--- src/rtl/lab3_mem_memreq_arbiter.sv ---
// lab3_mem_memreq_arbiter: round-robin merge of two bank memreq streams with in-order response steering
module lab3_mem_memreq_arbiter #(
  parameter int p_req_nbits  = 175,
  parameter int p_resp_nbits = 145,
  parameter int p_max_inflt  = 4
) (
  input  logic                    clk,
  input  logic                    reset,
  input  logic                    in0_req_val,
  output logic                    in0_req_rdy,
  input  logic [p_req_nbits-1:0]  in0_req_msg,
  input  logic                    in1_req_val,
  output logic                    in1_req_rdy,
  input  logic [p_req_nbits-1:0]  in1_req_msg,
  output logic                    in0_resp_val,
  input  logic                    in0_resp_rdy,
  output logic [p_resp_nbits-1:0] in0_resp_msg,
  output logic                    in1_resp_val,
  input  logic                    in1_resp_rdy,
  output logic [p_resp_nbits-1:0] in1_resp_msg,
  output logic                    memreq_val,
  input  logic                    memreq_rdy,
  output logic [p_req_nbits-1:0]  memreq_msg,
  input  logic                    memresp_val,
  output logic                    memresp_rdy,
  input  logic [p_resp_nbits-1:0] memresp_msg
);
  localparam int AW = $clog2(p_max_inflt);
  localparam int CW = AW + 1;
  localparam logic [CW-1:0] MAX = CW'(p_max_inflt);
  logic [p_max_inflt-1:0] ids_q, ids_d;
  logic [AW-1:0] wr_ptr_q, wr_ptr_d, rd_ptr_q, rd_ptr_d;
  logic [CW-1:0] count_q, count_d;
  logic prio_q, prio_d;
  logic full, empty, gnt0, gnt1, push, pop, head;
  // grant selection, request handshake and response steering
  always_comb begin
    full = count_q == MAX;
    empty = count_q == '0;
    gnt0 = in0_req_val & (~prio_q | ~in1_req_val);
    gnt1 = in1_req_val & (prio_q | ~in0_req_val);
    memreq_val = ~full & (in0_req_val | in1_req_val);
    memreq_msg = gnt1 ? in1_req_msg : in0_req_msg;
    in0_req_rdy = ~full & gnt0 & memreq_rdy;
    in1_req_rdy = ~full & gnt1 & memreq_rdy;
    push = memreq_val & memreq_rdy;
    head = ids_q[rd_ptr_q];
    in0_resp_val = memresp_val & ~empty & ~head;
    in1_resp_val = memresp_val & ~empty & head;
    in0_resp_msg = memresp_msg;
    in1_resp_msg = memresp_msg;
    memresp_rdy = ~empty & (head ? in1_resp_rdy : in0_resp_rdy);
    pop = memresp_val & memresp_rdy;
  end
  // ID FIFO bookkeeping and priority rotation after each issued request
  always_comb begin
    ids_d = ids_q;
    ids_d[wr_ptr_q] = push ? gnt1 : ids_q[wr_ptr_q];
    wr_ptr_d = push ? wr_ptr_q + AW'(1) : wr_ptr_q;
    rd_ptr_d = pop ? rd_ptr_q + AW'(1) : rd_ptr_q;
    count_d = count_q + CW'(push) - CW'(pop);
    prio_d = push ? ~gnt1 : prio_q;
  end
  // state registers
  always_ff @(posedge clk) begin
    if (reset) begin
      ids_q <= '0;
      wr_ptr_q <= '0;
      rd_ptr_q <= '0;
      count_q <= '0;
      prio_q <= 1'b0;
    end else begin
      ids_q <= ids_d;
      wr_ptr_q <= wr_ptr_d;
      rd_ptr_q <= rd_ptr_d;
      count_q <= count_d;
      prio_q <= prio_d;
    end
  end
  // memory must never answer with nothing outstanding
  assert property (@(posedge clk) disable iff (reset) !(memresp_val && empty))
    else $error("memresp_val asserted while no request is outstanding");
endmodule

--- config.mk ---
export PLATFORM = asap7
export DESIGN_NAME = lab3_mem_memreq_arbiter
export DESIGN_NICKNAME = d
export VERILOG_FILES = /design/src/rtl/lab3_mem_memreq_arbiter.sv
export SDC_FILE = /design/constraint.sdc
export NUM_CORES = 1
export LEC_CHECK = 0
export ABC_AREA = 1
export BUFFER_PORTS_ARGS = -buffer_cell BUFx2_ASAP7_75t_R
export CELL_PAD_IN_SITES_DETAIL_PLACEMENT = 0
export CELL_PAD_IN_SITES_GLOBAL_PLACEMENT = 1
export CORE_AREA = 1 1 32.4 32.6
export CORNER = BC
export DETAILED_ROUTE_END_ITERATION = 6
export DIE_AREA = 0 0 33.4 33.6
export PLACE_DENSITY_LB_ADDON = 0.1
export SYNTH_ARGS = -nofsm -noshare
export SYNTH_HDL_FRONTEND = slang
export SYNTH_SLANG_ARGS = --single-unit
--- constraint.sdc ---
# times in ps, capacitances in fF
create_clock -name clk -period 370 [get_ports clk]
set_input_delay 74 -clock clk [delete_from_list [all_inputs] [get_ports clk]]
set_output_delay 74 -clock clk [all_outputs]
set_load 10 [all_outputs]
--- asap7_excerpts/config.mk ---
# Excerpt of asap7/config.mk
# A value set with ?= is a default, which the design's own settings replace.
export DONT_USE_CELLS          = *x1p*_ASAP7* *xp*_ASAP7*
export DONT_USE_CELLS          += SDF* ICG*
export MIN_ROUTING_LAYER       ?= M2
export MIN_CLK_ROUTING_LAYER   ?= M4
export MAX_ROUTING_LAYER       ?= M7
--- asap7_excerpts/tech.lef ---
# Excerpt of asap7/lef/asap7_tech_1x_201209.lef
LAYER M2
  TYPE ROUTING ;
  DIRECTION HORIZONTAL ;
  WIDTH 0.018 ;
  PITCH 0.045 0.036 ;
END M2
LAYER M3
  TYPE ROUTING ;
  DIRECTION VERTICAL ;
  PITCH 0.036 ;
  WIDTH 0.018 ;
END M3
LAYER M4
  TYPE ROUTING ;
  DIRECTION HORIZONTAL ;
  PITCH 0.048 ;
  WIDTH 0.024 ;
END M4
LAYER M5
  TYPE ROUTING ;
  DIRECTION VERTICAL ;
  PITCH 0.048 ;
  WIDTH 0.024 ;
END M5
LAYER M6
  TYPE ROUTING ;
  DIRECTION HORIZONTAL ;
  PITCH 0.064 ;
  WIDTH 0.032 ;
END M6
LAYER M7
  TYPE ROUTING ;
  DIRECTION VERTICAL ;
  PITCH 0.064 ;
  WIDTH 0.032 ;
  TYPE ROUTING ;
  DIRECTION VERTICAL ;
END M7
# Excerpt of asap7/lef/asap7sc7p5t_28_R_1x_220121a.lef
SITE asap7sc7p5t
  CLASS CORE ;
  SIZE 0.054 BY 0.270 ;
END asap7sc7p5t
--- asap7_excerpts/setRC.tcl ---
# Excerpt of asap7/setRC.tcl
# kohm/um and fF/um, for estimates until the routed wires are extracted.
set_layer_rc -layer M2 -resistance 4.62311E-02 -capacitance 1.84542E-01
set_layer_rc -layer M3 -resistance 3.63251E-02 -capacitance 1.53955E-01
set_layer_rc -layer M4 -resistance 2.03083E-02 -capacitance 1.89434E-01
set_layer_rc -layer M5 -resistance 1.93005E-02 -capacitance 1.71593E-01
set_layer_rc -layer M6 -resistance 1.18619E-02 -capacitance 1.76146E-01
set_layer_rc -layer M7 -resistance 1.25311E-02 -capacitance 1.47030E-01
set_wire_rc -signal -resistance 3.23151E-02 -capacitance 1.73323E-01
set_wire_rc -clock -resistance 5.13971E-02 -capacitance 1.44549E-01
--- asap7_excerpts/cells.lib ---
/* Parts of the Liberty data used for synthesis and timing (excerpt, values as in the source). It
   holds, for a selection of cell families, the type with the most total area after synthesis (run
   1). Some cells of the worst setup path after synthesis (run 1) are included. Delay tables are
   given for some arcs of that path, cut to the rows and columns near its slews and loads. Where
   several tables fit an arc's edges, the slowest sets its delay; tables that set no delay on this
   path are left out. Units and nominal conditions, the same in each file, are given once. Other
   cells, attributes and tables are omitted. */
/* asap7/lib/NLDM/asap7sc7p5t_AO_RVT_FF_nldm_211120.lib.gz */
library (asap7sc7p5t_AO_RVT_FF_nldm_211120) {
  delay_model : table_lookup;
  capacitive_load_unit (1,ff);
  leakage_power_unit : "1pW";
  time_unit : "1ps";
  voltage_unit : "1V";
  input_threshold_pct_fall : 50;
  input_threshold_pct_rise : 50;
  nom_temperature : 0;
  nom_voltage : 0.77;
  output_threshold_pct_fall : 50;
  output_threshold_pct_rise : 50;
  slew_lower_threshold_pct_fall : 10;
  slew_lower_threshold_pct_rise : 10;
  slew_upper_threshold_pct_fall : 90;
  slew_upper_threshold_pct_rise : 90;
  operating_conditions (PVT_0P77V_0C) {
    process : 1;
    temperature : 0;
    voltage : 0.77;
  }
  lu_table_template (delay_template_7x7_x1) {
    variable_1 : input_net_transition;
    variable_2 : total_output_net_capacitance;
  }
  cell (AO21x1_ASAP7_75t_R) {
    area : 0.08748;
    leakage_power () {
      value : 82.0151;
    }
    pin (Y) {
      direction : output;
      function : "(A1 * A2) + (B)";
      max_capacitance : 46.08;
      timing () {
        related_pin : "A2";
        timing_sense : positive_unate;
        timing_type : combinational;
        cell_rise (delay_template_7x7_x1) {
          index_1 ("10, 20, 40");
          index_2 ("5.76, 11.52");
          values ( \
            "27.8128, 42.9539", \
            "30.0145, 45.1426", \
            "32.9493, 48.1292" \
          );
        }
      }
      timing () {
        related_pin : "B";
        timing_sense : positive_unate;
        timing_type : combinational;
        when : "(!A1 * A2)";
        cell_fall (delay_template_7x7_x1) {
          index_1 ("5, 10");
          index_2 ("2.88, 5.76");
          values ( \
            "20.9613, 27.8794", \
            "22.0666, 28.9953" \
          );
        }
      }
    }
    pin (A1) {
      direction : input;
      capacitance : 0.620008;
      rise_capacitance : 0.620008;
      fall_capacitance : 0.611597;
    }
    pin (A2) {
      direction : input;
      capacitance : 0.634173;
      rise_capacitance : 0.634173;
      fall_capacitance : 0.634001;
    }
    pin (B) {
      direction : input;
      capacitance : 0.634463;
      rise_capacitance : 0.626818;
      fall_capacitance : 0.634463;
    }
  }
}
/* asap7/lib/NLDM/asap7sc7p5t_INVBUF_RVT_FF_nldm_220122.lib.gz */
library (asap7sc7p5t_INVBUF_RVT_FF_nldm_211120) {
  lu_table_template (delay_template_7x7_x1) {
    variable_1 : input_net_transition;
    variable_2 : total_output_net_capacitance;
  }
  cell (BUFx2_ASAP7_75t_R) {
    area : 0.0729;
    leakage_power () {
      value : 86.9786;
    }
    pin (Y) {
      direction : output;
      function : "A";
      max_capacitance : 92.16;
      timing () {
        related_pin : "A";
        timing_sense : positive_unate;
        timing_type : combinational;
        cell_rise (delay_template_7x7_x1) {
          index_1 ("20, 40");
          index_2 ("5.76, 11.52");
          values ( \
            "23.4934, 31.2509", \
            "27.2907, 35.1222" \
          );
        }
      }
    }
    pin (A) {
      direction : input;
      capacitance : 0.577042;
      rise_capacitance : 0.577042;
      fall_capacitance : 0.576706;
    }
  }
  cell (INVx1_ASAP7_75t_R) {
    area : 0.04374;
    pin (Y) {
      direction : output;
      function : "!A";
      max_capacitance : 46.08;
      timing () {
        related_pin : "A";
        timing_sense : negative_unate;
        timing_type : combinational;
        cell_fall (delay_template_7x7_x1) {
          index_1 ("5, 10");
          index_2 ("1.44, 2.88");
          values ( \
            "6.37879, 9.72935", \
            "7.93671, 11.3697" \
          );
        }
      }
    }
    pin (A) {
      direction : input;
      capacitance : 0.683716;
      rise_capacitance : 0.683678;
      fall_capacitance : 0.683716;
    }
  }
}
/* asap7/lib/NLDM/asap7sc7p5t_SIMPLE_RVT_FF_nldm_211120.lib.gz */
library (asap7sc7p5t_SIMPLE_RVT_FF_nldm_250407) {
  cell (AND2x2_ASAP7_75t_R) {
    area : 0.08748;
    cell_leakage_power : 91.3895;
    leakage_power () {
      value : 91.3895;
    }
    pin (Y) {
      direction : output;
      function : "(A * B)";
      max_capacitance : 92.16;
    }
    pin (A) {
      direction : input;
      capacitance : 0.565527;
      rise_capacitance : 0.565527;
      fall_capacitance : 0.554236;
    }
    pin (B) {
      direction : input;
      capacitance : 0.577011;
      rise_capacitance : 0.576139;
      fall_capacitance : 0.577011;
    }
  }
}
/* asap7/lib/NLDM/asap7sc7p5t_SEQ_RVT_FF_nldm_220123.lib */
library (asap7sc7p5t_SEQ_RVT_FF_nldm_220123) {
  cell (DFFHQNx1_ASAP7_75t_R) {
    area : 0.2916;
    leakage_power () {
      value : 150.698;
    }
    pin (QN) {
      direction : output;
      function : "IQN";
      max_capacitance : 46.08;
    }
    pin (CLK) {
      direction : input;
      capacitance : 0.52201;
      rise_capacitance : 0.517449;
      fall_capacitance : 0.52201;
    }
    pin (D) {
      direction : input;
      capacitance : 0.62135;
      rise_capacitance : 0.62135;
      fall_capacitance : 0.619256;
    }
    ff (IQN,IQNN) {
      clocked_on : "CLK";
      next_state : "!D";
    }
  }
}
# Word-level counts from Yosys, hierarchy flattened

Index checks and enable logic that the tools add are counted.

Register bits after elaboration: 12
Bits in latches: 0
Bits in writable memories: 0
ROM bits: 0
Input bits: 503
Output and inout port bits: 471
Word-level logic and storage cells: 48
Memories kept: 0

$add $sub $neg: 4
$mul: 0
Divide/modulo/power cells: 0
Order comparisons: 3
Eq/ne operators: 1
Shift-type cells: 0
Mux-type cells: 10
Bitwise gates (word level): 23
Reduce and logical (&&, ||, !) cells: 2

Operator list:

| cell                                                              | number |
|---|---|
| two-way mux 175 bit                                               | 1 |
| AND 1 bit                                                         | 13 |
| inverter 1 bit                                                    | 7 |
| less-than comparator 2 x 3 -> 1 bit, second input constant        | 2 |
| two-way mux 1 bit                                                 | 5 |
| adder 2 x 1 -> 2 bit, second input constant                       | 2 |
| binary-select mux 1 bit (select 2 bit)                            | 2 |
| bitwise mux 4 bit                                                 | 1 |
| adder 3 x 1 -> 3 bit                                              | 1 |
| == test 3 bit, second input constant                              | 1 |
| zero test 3 bit                                                   | 1 |
| OR 1 bit                                                          | 3 |
| subtractor 3 x 1 -> 3 bit                                         | 1 |
| demux 1 bit (select 2 bit)                                        | 1 |
| greater-or-equal comparator 2 x 1 -> 1 bit, second input constant | 1 |
| logical AND 1 bit                                                 | 1 |

# Depth between registers and ports, before layout

Gate-level depths: netlist (run 1).

Word-level depth: 6
Mapped depth: 12
Depth with buffers taken out: 11

# Worst setup path before layout (run 1)

Ideal clock, no wire load.

Kind: input to output
Start point: in in1_req_val
End point: out memreq_msg[127]
Arrival: 210.2 ps
Data required time: 296.0 ps
Setup slack: 85.8 ps
Stages on the path: 6
Path buffers: 2
Cells stage by stage: INVx1 -> AO21x1 -> INVx1 -> BUFx2 -> BUFx2 -> AO21x1

Longest elaborated chain between the ends: 2

Ends and longest elaborated chain:

| element             | line | source |
|---|---|---|
| start: declaration  | 12   | `input logic in1_req_val,` |
| AND 1 bit           | 41   | `gnt1 = in1_req_val & (prio_q \| ~in0_req_val);` |
| two-way mux 175 bit | 43   | `memreq_msg = gnt1 ? in1_req_msg : in0_req_msg;` |
| end: declaration    | 23   | `output logic [p_req_nbits-1:0] memreq_msg,` |

No other way between the ends.

# Worst setup path in the final report (run 1)

Start point: in in1_req_val
End point: out memreq_msg[92]

The elaborated chain is that of the path after synthesis.

# The excerpt's cells in the synthesized netlist (run 1)

Instances and area:

| library cell                  | number | area (um2) |
|---|---|---|
| BUFx2                         | 319    | 23.255 |
| AND2x2                        | 179    | 15.659 |
| AO21x1                        | 177    | 15.484 |
| DFFHQNx1                      | 12     | 3.499 |
| INVx1                         | 19     | 0.831 |
| types not in the excerpt (21) | 87     | 9.506 |
| total                         | 793    | 68.234 |

# Worst setup path after synthesis (run 1), arc by arc

Ideal clock, no wire load.

Kind: input to output
Input arrival: 74.0 ps

Arc by arc:

| library cell | pins    | transitions  | input transition (ps) | load (fF) | cell delay (ps) |
|---|---|---|---|---|---|
| INVx1        | A to Y  | rise to fall | 0.0                   | 1.88      | 5.8 |
| AO21x1       | B to Y  | fall to fall | 9.8                   | 3.62      | 23.8 |
| INVx1        | A to Y  | fall to rise | 20.9                  | 2.89      | 16.3 |
| BUFx2        | A to Y  | rise to rise | 21.5                  | 6.12      | 24.3 |
| BUFx2        | A to Y  | rise to rise | 21.3                  | 6.34      | 24.5 |
| AO21x1       | A2 to Y | rise to rise | 21.9                  | 10.00     | 41.4 |

Arrival: 210.2 ps
Data required time: 296.0 ps
Setup slack: 85.8 ps

==> results of run 1 <==
## cells by family (layout without fill, tap and decap cells)
group	count (synthesis)	count (layout)
AO/OA/AOI/OAI	211	211
XOR/XNOR	1	1
adder cells (fa/ha/maj)	1	1
buffers and inverters	354	582
flip-flops	12	12
AND/OR/NAND/NOR	214	214
## state kept, by name, indices dropped and copies added, names as in the netlist
| name | cells |
|---|---|
| ids_q | 4 |
| count_q | 3 |
| rd_ptr_q | 2 |
| wr_ptr_q | 2 |
| prio_q | 1 |
## cell type report
cell class | instances | area (um^2) | share of cell area [%]
Inverter | 23 | 1.22 | 1.31
Timing Repair Buffer | 556 | 41.1 | 43.8
Clock buffer | 3 | 0.525 | 0.559
Sequential cell | 12 | 3.50 | 3.73
Multi-Input combinational cell | 427 | 39.0 | 41.6
Tap cell | 291 | 8.49 | 9.04
## where the power goes
group / switching (mW) / total, mW / internal [mW]
Combinational: 0.495 / 0.791 / 0.295
Sequential: 0.0149 / 0.0823 / 0.0674
Clock: 0.0178 / 0.0544 / 0.0366
## placed cells by master, fill, tap and decap left out, drive strengths merged
master	instances
XNOR2	1
AND3	6
OA21	4
AO21	178
AOI22	1
DFFHQN	12
NAND3	1
BUF	559
INV	23
AOI21	12
FA	1
NOR2	20
AO22	2
OAI21	14
NAND2	7
AND2	180
## worst min-delay path, stage by stage (launching register included)
cell and delay (ps):
DFFHQNx1_ASAP7_75t_R 41, OAI21x1_ASAP7_75t_R 8, AOI21x1_ASAP7_75t_R 7
## routing by layer
layer	share of wire, %	vias up	wire length [um]	GRT usage, %
M3	29	734	1410	6.37
M6	4.4	30	217	2.13
M4	19	631	937	4.61
M7	0.041	-	2	0
M2	28	3210	1400	7.75
M5	19	225	949	4.96
M1	-	2700	-	-
## worst max-delay path by stage
stage,from,to,cells after the start
after floorplan,in1_req_val,memreq_msg[127],6
after global placement,in1_req_val,memreq_msg[90],7
after detailed placement,in1_req_val,memreq_msg[99],7
after CTS,in1_req_val,memreq_msg[99],7
after global routing,in1_req_val,memreq_msg[92],7
final,in1_req_val,memreq_msg[92],7
==> flow_summary.rst, run 1 <==
.. list-table::
   :header-rows: 1

   * - Metric
     - Value
   * - HPWL Detailed
     - 4430 um
   * - Number of global-route vias before repair
     - 7144
   * - Largest cells by area after synthesis
     - BUFx2_ASAP7_75t_R, AND2x2_ASAP7_75t_R, AO21x1_ASAP7_75t_R
   * - Routed Antenna Nets
     - 0
   * - Final Cell Area
     - 93.8 um^2
   * - H-tree Lvls
     - 1
   * - Post-route fraction of the period consumed by the critical path
     - 93.0%
   * - Clock period minus final worst setup slack
     - 344 ps
   * - DRC viols
     - 0
   * - Placed Instances
     - 1309
   * - Setup WS pre-CTS
     - 43.2 ps
   * - DIE WIDTH
     - 33.4 um
   * - Number of sinks handled by clock tree synthesis
     - 12
   * - Number of buffers added to fix hold violations after cts
     - 0
   * - Total length of routed wires
     - 4920 um
   * - Number of library cell types mapped by synthesis
     - 26
   * - Max Cap Viol
     - 0
   * - Crit path max fanout
     - 60
   * - Status
     - finished, final reports clean
   * - Die height
     - 33.6 um
   * - Critical path startpoint category
     - input port
   * - Synthesized netlist cell count
     - 793
   * - Post-CTS resize count
     - 0
   * - Standard cell core area
     - 983 um^2
   * - Floorplan die area
     - 1120 um^2
   * - Peak ir drop on the vdd network
     - 1330 uV
   * - Top-level I/O count
     - 974
   * - Worst Hold Depth
     - 2
   * - Skew-Pair Late Insertion Delay
     - 33 ps
   * - Basic-gate share of the synthesized area counting and, or, nand and nor cells
     - 28.1%
   * - Design Power
     - 0.928 mW
   * - GRT overflow
     - 0
   * - Cell depth of the worst flop-to-flop path
     - 10
   * - Vias per std cell
     - 5.74
   * - Startpoint of the most critical register-to-register path
     - rd_ptr_q[1]
   * - Launch point of the worst hold path
     - count_q[0]
   * - Ant diodes
     - 0
   * - Total negative slack
     - 0 ps
   * - Worst flop-to-flop path endpoint
     - count_q[2]
   * - Number of detailed-route iterations in the first pass
     - 4
   * - Post-layout net count
     - 1527
   * - DR WL/cell
     - 3.75 um
   * - Port buffer count
     - 538
   * - Count of synthesis-stage warnings from yosys
     - 1
   * - Cell with the most instances on the worst path
     - BUFx2_ASAP7_75t_R
   * - Count of buffer and inverter cells on the critical path
     - 4
   * - Standard cell with the maximum stage delay on the critical path
     - AND2x2_ASAP7_75t_R
   * - Number of buffers created by CTS
     - 3
   * - Wire length of the first global-routing pass
     - 6090 um
   * - Violation count after the first detailed-route iteration
     - 60
   * - Share of synthesized flip-flops with an asynchronous set or reset
     - 0%
   * - Synthesized area per cell
     - 0.0860 um^2
   * - Total power divided by cell area
     - 9890 nW/um^2
   * - Cell chosen for the clock root
     - BUFx8_ASAP7_75t_R
   * - Xor and xnor area share after synthesis
     - 0.235%
   * - Final worst slack
     - 26.0 ps
   * - Relative slew margins
     - 52.9%
   * - Clock Pin Slew Worst Setup and Hold Paths
     - 9 ps
   * - Setup repair after global routing missed its margin
     - false
   * - Critical path's largest stage delay
     - 40 ps
   * - Complex-gate fraction of the synthesized area
     - 28.5%
   * - Clock Tree Buf Depth
     - 2
   * - Type of the worst setup path
     - input port to primary output
   * - Largest family of logic cells by synthesized area
     - buffers and inverters
   * - Number of setup violations in the final report
     - 0
   * - Slew Limit Fails
     - 0
   * - Leading register cell type out of synthesis
     - DFFHQNx1_ASAP7_75t_R
   * - Leakage power total
     - 58.6 nW
   * - Share of synthesized cell area in full adder, half adder and majority cells
     - 0.299%
   * - Initial core utilization
     - 6.94%
   * - Fraction of final layout cells sized beyond drive strength 1
     - 74.1%
   * - Worst hold-check path type
     - register to register
   * - Worst endpoint data arrival time
     - 270 ps
   * - Kind of cell with the highest combined delay on the critical path
     - buffers and inverters
   * - Slew at the pin with the worst max-slew slack
     - 151 ps
   * - Req. time, crit path
     - 296 ps
   * - Endpoint kind of the worst setup timing path
     - primary output
   * - Synth-to-layout area growth
     - 37.5%
   * - Net count after synthesis
     - 1297
   * - Maximum number of pins on one net before global-route repair
     - 61
   * - Number of buffers added for setup after CTS
     - 0
   * - Final GP Congestion
     - 0.586
   * - Area post-placement
     - 93.3 um^2
   * - Cell area after technology mapping
     - 68.2 um^2
   * - Filler Cell Count
     - 4036
   * - Yosys top cell area share
     - 34.1%
   * - Hold path endpoint
     - count_q[0]
   * - FF+latch count, synth
     - 12
   * - Final instance count without filler cells
     - 1312
   * - Row cnt
     - 116
   * - Sequential area share after synthesis
     - 5.13%
   * - Routed vias
     - 7530
   * - Most used standard cell by instance count after synthesis
     - BUFx2_ASAP7_75t_R
   * - CTS tree
     - built
   * - Worst hold slack across all endpoints
     - 45.8 ps
   * - Maximum operating frequency
     - 2910 MHz
   * - Final standard cell utilization of the core
     - 9.55%
   * - Cells traversed along the worst timing path
     - BUFx2, INVx1, AO21x2, BUFx6f, AND2x2, AO21x1, BUFx2
   * - Yosys top cell by area
     - BUFx2_ASAP7_75t_R
   * - Global-route usage over all layers
     - 4.85%
   * - Worst Clk Skew
     - 1.21 ps
   * - Worst R2R Setup Slack
     - 112 ps
   * - Top cell types by occurrence after synthesis
     - BUFx2_ASAP7_75t_R, AND2x2_ASAP7_75t_R, AO21x1_ASAP7_75t_R, INVx1_ASAP7_75t_R, NOR2x1_ASAP7_75t_R
   * - Total count of hold-check failures in the final report
     - 0
Power figures use the tool's default switching activity.
==> inputs of run 2 (changes only) <==
==> constraint.sdc (replaced) <==
# times in ps, capacitances in fF
create_clock -name clk -period 430 [get_ports clk]
set_input_delay 86 -clock clk [delete_from_list [all_inputs] [get_ports clk]]
set_output_delay 86 -clock clk [all_outputs]
set_load 10 [all_outputs]
==> run 2 against run 1 <==
  * Sequential cell count unchanged
  * Global-route usage is 0.054 points higher
  * Non-clock buffer count fell by 2
  * Clock power shrank 14%
  * Core utilization about the same
  * Via count is 0.68% lower
  * Register-to-register slack improved by 56 ps
  * Sequential power shrank 13%
  * Cell count fell by 0.15%
  * Power is 14% lower
  * Clock skew fell by 0.17 ps
  * Critical endpoint is now memreq_msg[59]
  * Largest power group unchanged
  * Highest routed layer unchanged
==> flow_summary.rst, run 2 (same netlist as run 1, synthesis figures left out) <==
.. list-table::
   :header-rows: 1

   * - Metric
     - Value
   * - Status
     - finished, final reports clean
   * - Net switching fraction of the power
     - 57.1%
   * - Floorplan die area
     - 1120 um^2
   * - Fraction of final layout cells sized beyond drive strength 1
     - 74.1%
   * - Cell with the most instances on the worst path
     - BUFx2_ASAP7_75t_R
   * - Number of buffers created by CTS
     - 3
   * - Final GP Congestion
     - 0.567
   * - Req. time, crit path
     - 344 ps
   * - Worst Clk Skew
     - 1.04 ps
   * - Clock Tree Buf Depth
     - 2
   * - DIE WIDTH
     - 33.4 um
   * - Number of buffers added to fix hold violations after cts
     - 0
   * - Synth-to-layout area growth
     - 37.1%
   * - Post-CTS resize count
     - 0
   * - Type of the worst setup path
     - input port to primary output
   * - Internal power component
     - 0.342 mW
   * - Worst hold-check path type
     - register to register
   * - Total count of hold-check failures in the final report
     - 0
   * - CTS tree
     - built
   * - Crit path max fanout
     - 35
   * - Wire length of the first global-routing pass
     - 6150 um
   * - DR WL/cell
     - 3.79 um
   * - DRC viols
     - 0
   * - Switching power of the nets
     - 0.455 mW
   * - Post-route fraction of the period consumed by the critical path
     - 85.6%
   * - Standard cell with the maximum stage delay on the critical path
     - BUFx3_ASAP7_75t_R
   * - Skew-Pair Late Insertion Delay
     - 33 ps
   * - GRT overflow
     - 0
   * - Peak-usage layer in the global routing report
     - M2
   * - Slew Limit Fails
     - 0
   * - Total length of routed wires
     - 4960 um
   * - Ant diodes
     - 0
   * - Total power divided by cell area
     - 8530 nW/um^2
   * - Leakage power total
     - 58.3 nW
   * - Slew at the pin with the worst max-slew slack
     - 110 ps
   * - Fraction of M4 tracks used by global routing
     - 4.83%
   * - H-tree Lvls
     - 1
   * - Leading registers by flop count
     - ids_q x4, count_q x3
   * - Share of power burned in the clock network
     - 5.9%
   * - Maximum number of pins on one net before global-route repair
     - 39
   * - Worst endpoint data arrival time
     - 282 ps
   * - Cells traversed along the worst timing path
     - BUFx2, INVx1, AO21x2, INVx3, BUFx3, AO21x1, BUFx2
   * - HPWL Detailed
     - 4450 um
   * - Final standard cell utilization of the core
     - 9.52%
   * - Global-route track usage on M3
     - 6.46%
   * - Top-level I/O count
     - 974
   * - Maximum operating frequency
     - 2720 MHz
   * - Endpoint kind of the worst setup timing path
     - primary output
   * - Row cnt
     - 116
   * - Number of buffers added for setup after CTS
     - 0
   * - Most common cell after layout, fill and taps aside
     - BUFx2_ASAP7_75t_R
   * - Port buffer count
     - 538
   * - Clock Pin Slew Worst Setup and Hold Paths
     - 9 ps
   * - Number of sinks handled by clock tree synthesis
     - 12
   * - Number of setup violations in the final report
     - 0
   * - Setup repair after global routing missed its margin
     - false
   * - Filler Cell Count
     - 4041
   * - Total negative slack
     - 0 ps
   * - Sequential share of power
     - 9.0%
   * - Number of flip-flops in the largest register
     - 4
   * - Vias per std cell
     - 5.71
   * - Peak ir drop on the vdd network
     - 1230 uV
   * - Global-route usage over all layers
     - 4.91%
   * - Standard cell core area
     - 983 um^2
   * - Violation count after the first detailed-route iteration
     - 107
   * - Die height
     - 33.6 um
   * - Critical path's largest stage delay
     - 34 ps
   * - Post-layout net count
     - 1525
   * - Fraction of power consumed by combinational cells
     - 85.2%
   * - Clock period minus final worst setup slack
     - 368 ps
   * - Number of detailed-route iterations in the first pass
     - 6
   * - Cell chosen for the clock root
     - BUFx8_ASAP7_75t_R
   * - Register ranked first by flip-flop count
     - ids_q
   * - Critical path startpoint category
     - input port
   * - Routed Antenna Nets
     - 0
   * - Number of global-route vias before repair
     - 7126
   * - GR Util M2
     - 7.63%
   * - Most frequent cells in the layout
     - BUFx2_ASAP7_75t_R, AND2x2_ASAP7_75t_R, AO21x1_ASAP7_75t_R
   * - Initial core utilization
     - 6.94%
   * - Routed vias
     - 7479
   * - Relative slew margins
     - 65.7%
   * - Max Cap Viol
     - 0
-- run 2: worst max-delay path, delay by kind of cell --
| kind | cells | cell delay [ps] |
|---|---|---|
| AOI/OAI and AO/OA | 2 | 56 |
| buffers and inverters | 5 | 108 |
-- run 2: power groups by stage --
stage	clock network (mW)	logic, mW	registers [mW]
finish	0.0468	0.679	0.0714
global placement	0	0.694	0.0732
floorplan	0	0.750	0.0681
CTS	0.0480	0.691	0.0718
global route	0.0498	0.707	0.0723
detailed placement	0	0.690	0.0727
-- run 2: metal layers --
| layer | up-vias | share of wire (%) | wire (um) |
|---|---|---|---|
| M7 | - | 0.020 | 1 |
| M6 | 12 | 4.5 | 221 |
| M5 | 219 | 19 | 965 |
| M4 | 647 | 19 | 965 |
| M3 | 744 | 29 | 1430 |
| M2 | 3161 | 28 | 1370 |
| M1 | 2696 | - | - |
-- run 2: layout make-up --
type	count	area (um^2)	share of cell area [%]
repair buffers	554	40.8	43.6
multi-input cells	427	39.0	41.7
well taps	291	8.49	9.07
flip-flops and latches	12	3.50	3.74
inverters	23	1.22	1.31
clock buffers	3	0.525	0.561
-- run 2: worst paths after layout --
path,start,to,slack (ps),cells past startpoint
worst max-delay path,in1_req_val,memreq_msg[59],62,7
worst min-delay path,count_q[0],count_q[0],47,2
worst min register to register,count_q[0],count_q[0],47,2
worst max register to register,rd_ptr_q[1],count_q[1],168,9
-- run 2: through the flow --
stage | worst slack (ps) | total power [mW] | hold slack, ps | cell area (um^2) | instances
2_1_floorplan | 122 | 0.819 | 43.4 | 68.2 | 793
3_3_place_gp | 59.9 | 0.767 | 47.5 | 93.0 | 1307
3_5_place_dp | 59.2 | 0.763 | 46.5 | 93.0 | 1307
4_1_cts | 59.4 | 0.811 | 47.5 | 93.5 | 1310
5_1_grt | 44.6 | 0.829 | 49.1 | 93.5 | 1310
6_report | 62.1 | 0.798 | 47.3 | 93.5 | 1310
==> inputs of run 3 (changes only) <==
--- a/config.mk
+++ b/config.mk
@@ -11,8 +11,10 @@
 export CELL_PAD_IN_SITES_GLOBAL_PLACEMENT = 1
 export CORE_AREA = 1 1 32.4 32.6
 export CORNER = BC
+export CTS_BUF_LIST = BUFx4_ASAP7_75t_R BUFx8_ASAP7_75t_R BUFx16f_ASAP7_75t_R
 export DETAILED_ROUTE_END_ITERATION = 6
 export DIE_AREA = 0 0 33.4 33.6
+export GPL_TIMING_DRIVEN = 0
 export PLACE_DENSITY_LB_ADDON = 0.1
 export SYNTH_ARGS = -nofsm -noshare
 export SYNTH_HDL_FRONTEND = slang
==> run 3 against run 2 <==
  * Die area unchanged
  * Worst hold slack got worse by 1.4 ps
  * Critical path depth increased by 1
  * Global-route usage increased by 1.3 points
  * Combinational power increased by 49%
  * Core utilization increased by 4.5 points
  * Maximum frequency decreased by 1.4%
  * Clock skew increased by 0.42 ps
  * Count of clock-buffer cells in the layout increased by 1
  * Via count increased by 34%
==> flow_summary.rst, run 3 (same netlist as run 1, synthesis figures left out) <==
.. list-table::
   :header-rows: 1

   * - Metric
     - Value
   * - Status
     - finished, final reports clean
   * - Standard cell core area
     - 983 um^2
   * - Wire length of the first global-routing pass
     - 7840 um
   * - Type of the worst setup path
     - input port to primary output
   * - Total length of routed wires
     - 6240 um
   * - Final instance count without filler cells
     - 1915
   * - Routed wl M3
     - 2070 um
   * - Number of buffers created by CTS
     - 3
   * - Floorplan die area
     - 1120 um^2
   * - Synth-to-layout area growth
     - 102%
   * - CTS tree
     - built
   * - Critical path startpoint category
     - input port
   * - Endpoint kind of the worst setup timing path
     - primary output
   * - H-tree Lvls
     - 1
   * - Leakage power total
     - 85.2 nW
   * - Final GP Congestion
     - 0.578
   * - Total negative slack
     - 0 ps
   * - Share of power burned in the clock network
     - 5.2%
   * - Die height
     - 33.6 um
   * - Cells traversed along the worst timing path
     - BUFx2, INVx1, AO21x1, INVx1, BUFx2, BUFx3, AO21x1, BUFx2
   * - Cell chosen for the clock root
     - BUFx8_ASAP7_75t_R
   * - Relative slew margins
     - 77.9%
   * - Ant diodes
     - 0
   * - Number of flip-flops in the largest register
     - 4
   * - Number of setup violations in the final report
     - 0
   * - GRT overflow
     - 0
   * - Placed Instances
     - 1911
   * - Fraction of final layout cells sized beyond drive strength 1
     - 83.6%
   * - Maximum number of pins on one net before global-route repair
     - 11
   * - Crit path max fanout
     - 10
   * - Clock Pin Slew Worst Setup and Hold Paths
     - 9 ps
   * - CP startpoint
     - in1_req_val
   * - Standard cell with the maximum stage delay on the critical path
     - BUFx2_ASAP7_75t_R
   * - Slew at the pin with the worst max-slew slack
     - 70.6 ps
   * - HPWL Detailed
     - 5890 um
   * - Post-layout net count
     - 2129
   * - Worst hold-check path type
     - register to register
   * - Clock period minus final worst setup slack
     - 373 ps
   * - Most common cell after layout, fill and taps aside
     - BUFx2_ASAP7_75t_R
   * - Routed vias
     - 10000
   * - DRC viols
     - 0
   * - Req. time, crit path
     - 344 ps
   * - Setup repair after global routing missed its margin
     - false
   * - Switching power of the nets
     - 0.683 mW
   * - Setup WS pre-CTS
     - 41.5 ps
   * - Register ranked first by flip-flop count
     - ids_q
   * - Maximum operating frequency
     - 2680 MHz
   * - Violation count after the first detailed-route iteration
     - 41
   * - Skew-Pair Late Insertion Delay
     - 33 ps
   * - DIE WIDTH
     - 33.4 um
   * - Total power divided by cell area
     - 8230 nW/um^2
   * - Sequential share of power
     - 6.0%
   * - Peak ir drop on the vdd network
     - 1480 uV
   * - Total count of hold-check failures in the final report
     - 0
   * - Vias per std cell
     - 5.24
   * - Number of sinks handled by clock tree synthesis
     - 12
   * - Initial core utilization
     - 6.94%
   * - Critical path's largest stage delay
     - 31 ps
   * - Internal power component
     - 0.450 mW
   * - Worst Clk Skew
     - 1.46 ps
   * - Port buffer count
     - 827
   * - Routed Antenna Nets
     - 0
   * - Number of global-route vias before repair
     - 9886
   * - M4 WL
     - 1190 um
   * - Clock Tree Buf Depth
     - 2
   * - Final worst slack
     - 56.9 ps
   * - Global-route usage over all layers
     - 6.17%
   * - Post-CTS resize count
     - 0
   * - DR WL/cell
     - 3.26 um
   * - Fraction of power consumed by combinational cells
     - 88.8%
   * - Number of buffers added for setup after CTS
     - 0
   * - Net switching fraction of the power
     - 60.3%
   * - Startpoint of the most critical register-to-register path
     - rd_ptr_q[1]
   * - Post-route M2 wirelength
     - 1790 um
   * - Cell with the most instances on the worst path
     - BUFx2_ASAP7_75t_R
   * - Post-route fraction of the period consumed by the critical path
     - 86.8%
   * - Number of detailed-route iterations in the first pass
     - 4
   * - Leading registers by flop count
     - ids_q x4, count_q x3
   * - Top Metal Used
     - M5
   * - Number of buffers added to fix hold violations after cts
     - 0
   * - Most frequent cells in the layout
     - BUFx2_ASAP7_75t_R, AND2x2_ASAP7_75t_R, AO21x1_ASAP7_75t_R
   * - Launch point of the worst hold path
     - count_q[0]
   * - Top-level I/O count
     - 974
   * - Slew Limit Fails
     - 0
   * - Worst endpoint data arrival time
     - 287 ps
   * - Row cnt
     - 116
   * - Max Cap Viol
     - 0
==> run 3: changes by cell type in the layout (fill, tap and decap cells not counted), sizes merged <==
cell / before / now
BUF: 557 / 1162
==> run 3: final cells by class <==
class | count | area [um^2]
Buffer | 331 | 24.5
Clock buffer | 4 | 0.700
Fill cell | 4396 | 845
Inverter | 23 | 1.20
Multi-Input combinational cell | 427 | 39.0
Sequential cell | 12 | 3.50
Tap cell | 291 | 8.49
Timing Repair Buffer | 827 | 60.3
==> run 3: power by group through the flow <==
stage	logic [mW]	registers (mW)	clock network, mW
floorplan	0.750	0.0681	0
CTS	1.02	0.0685	0.0593
global placement	1.02	0.0698	0
finish	1.01	0.0682	0.0587
detailed placement	1.02	0.0696	0
global route	1.04	0.0691	0.0614
==> run 3: final timing paths <==
path,to,slack [ps],cells after the start
setup / recovery,memreq_msg[110],57,8
hold / removal,count_q[0],46,2
setup reg to reg,count_q[1],202,10
hold reg to reg,count_q[0],46,2
==> run 3: worst max-delay path: cells and delay by family <==
kind            cells  cell delay (ps)
buf+inv             6              131
compound gates      2               54
==> run 3: metrics by stage <==
step                      power [mW]  utilization, %  instance area (um^2)  hold WS [ps]
after floorplan                0.819               -                  68.2          43.4
after global placement          1.09            13.9                   137          46.7
after detailed placement        1.09            13.9                   137          46.7
after CTS                       1.15            14.0                   138          46.8
after global routing            1.17            14.0                   138          49.6
final                           1.13            14.0                   138          45.9
==> run 3: metal layers <==
layer  vias to the layer above  track usage [%]
M7                           -                0
M6                           0                0
M5                           0             6.24
M4                         613             5.95
M3                        1132             9.34
M2                        4380             9.94
M1                        3905                -
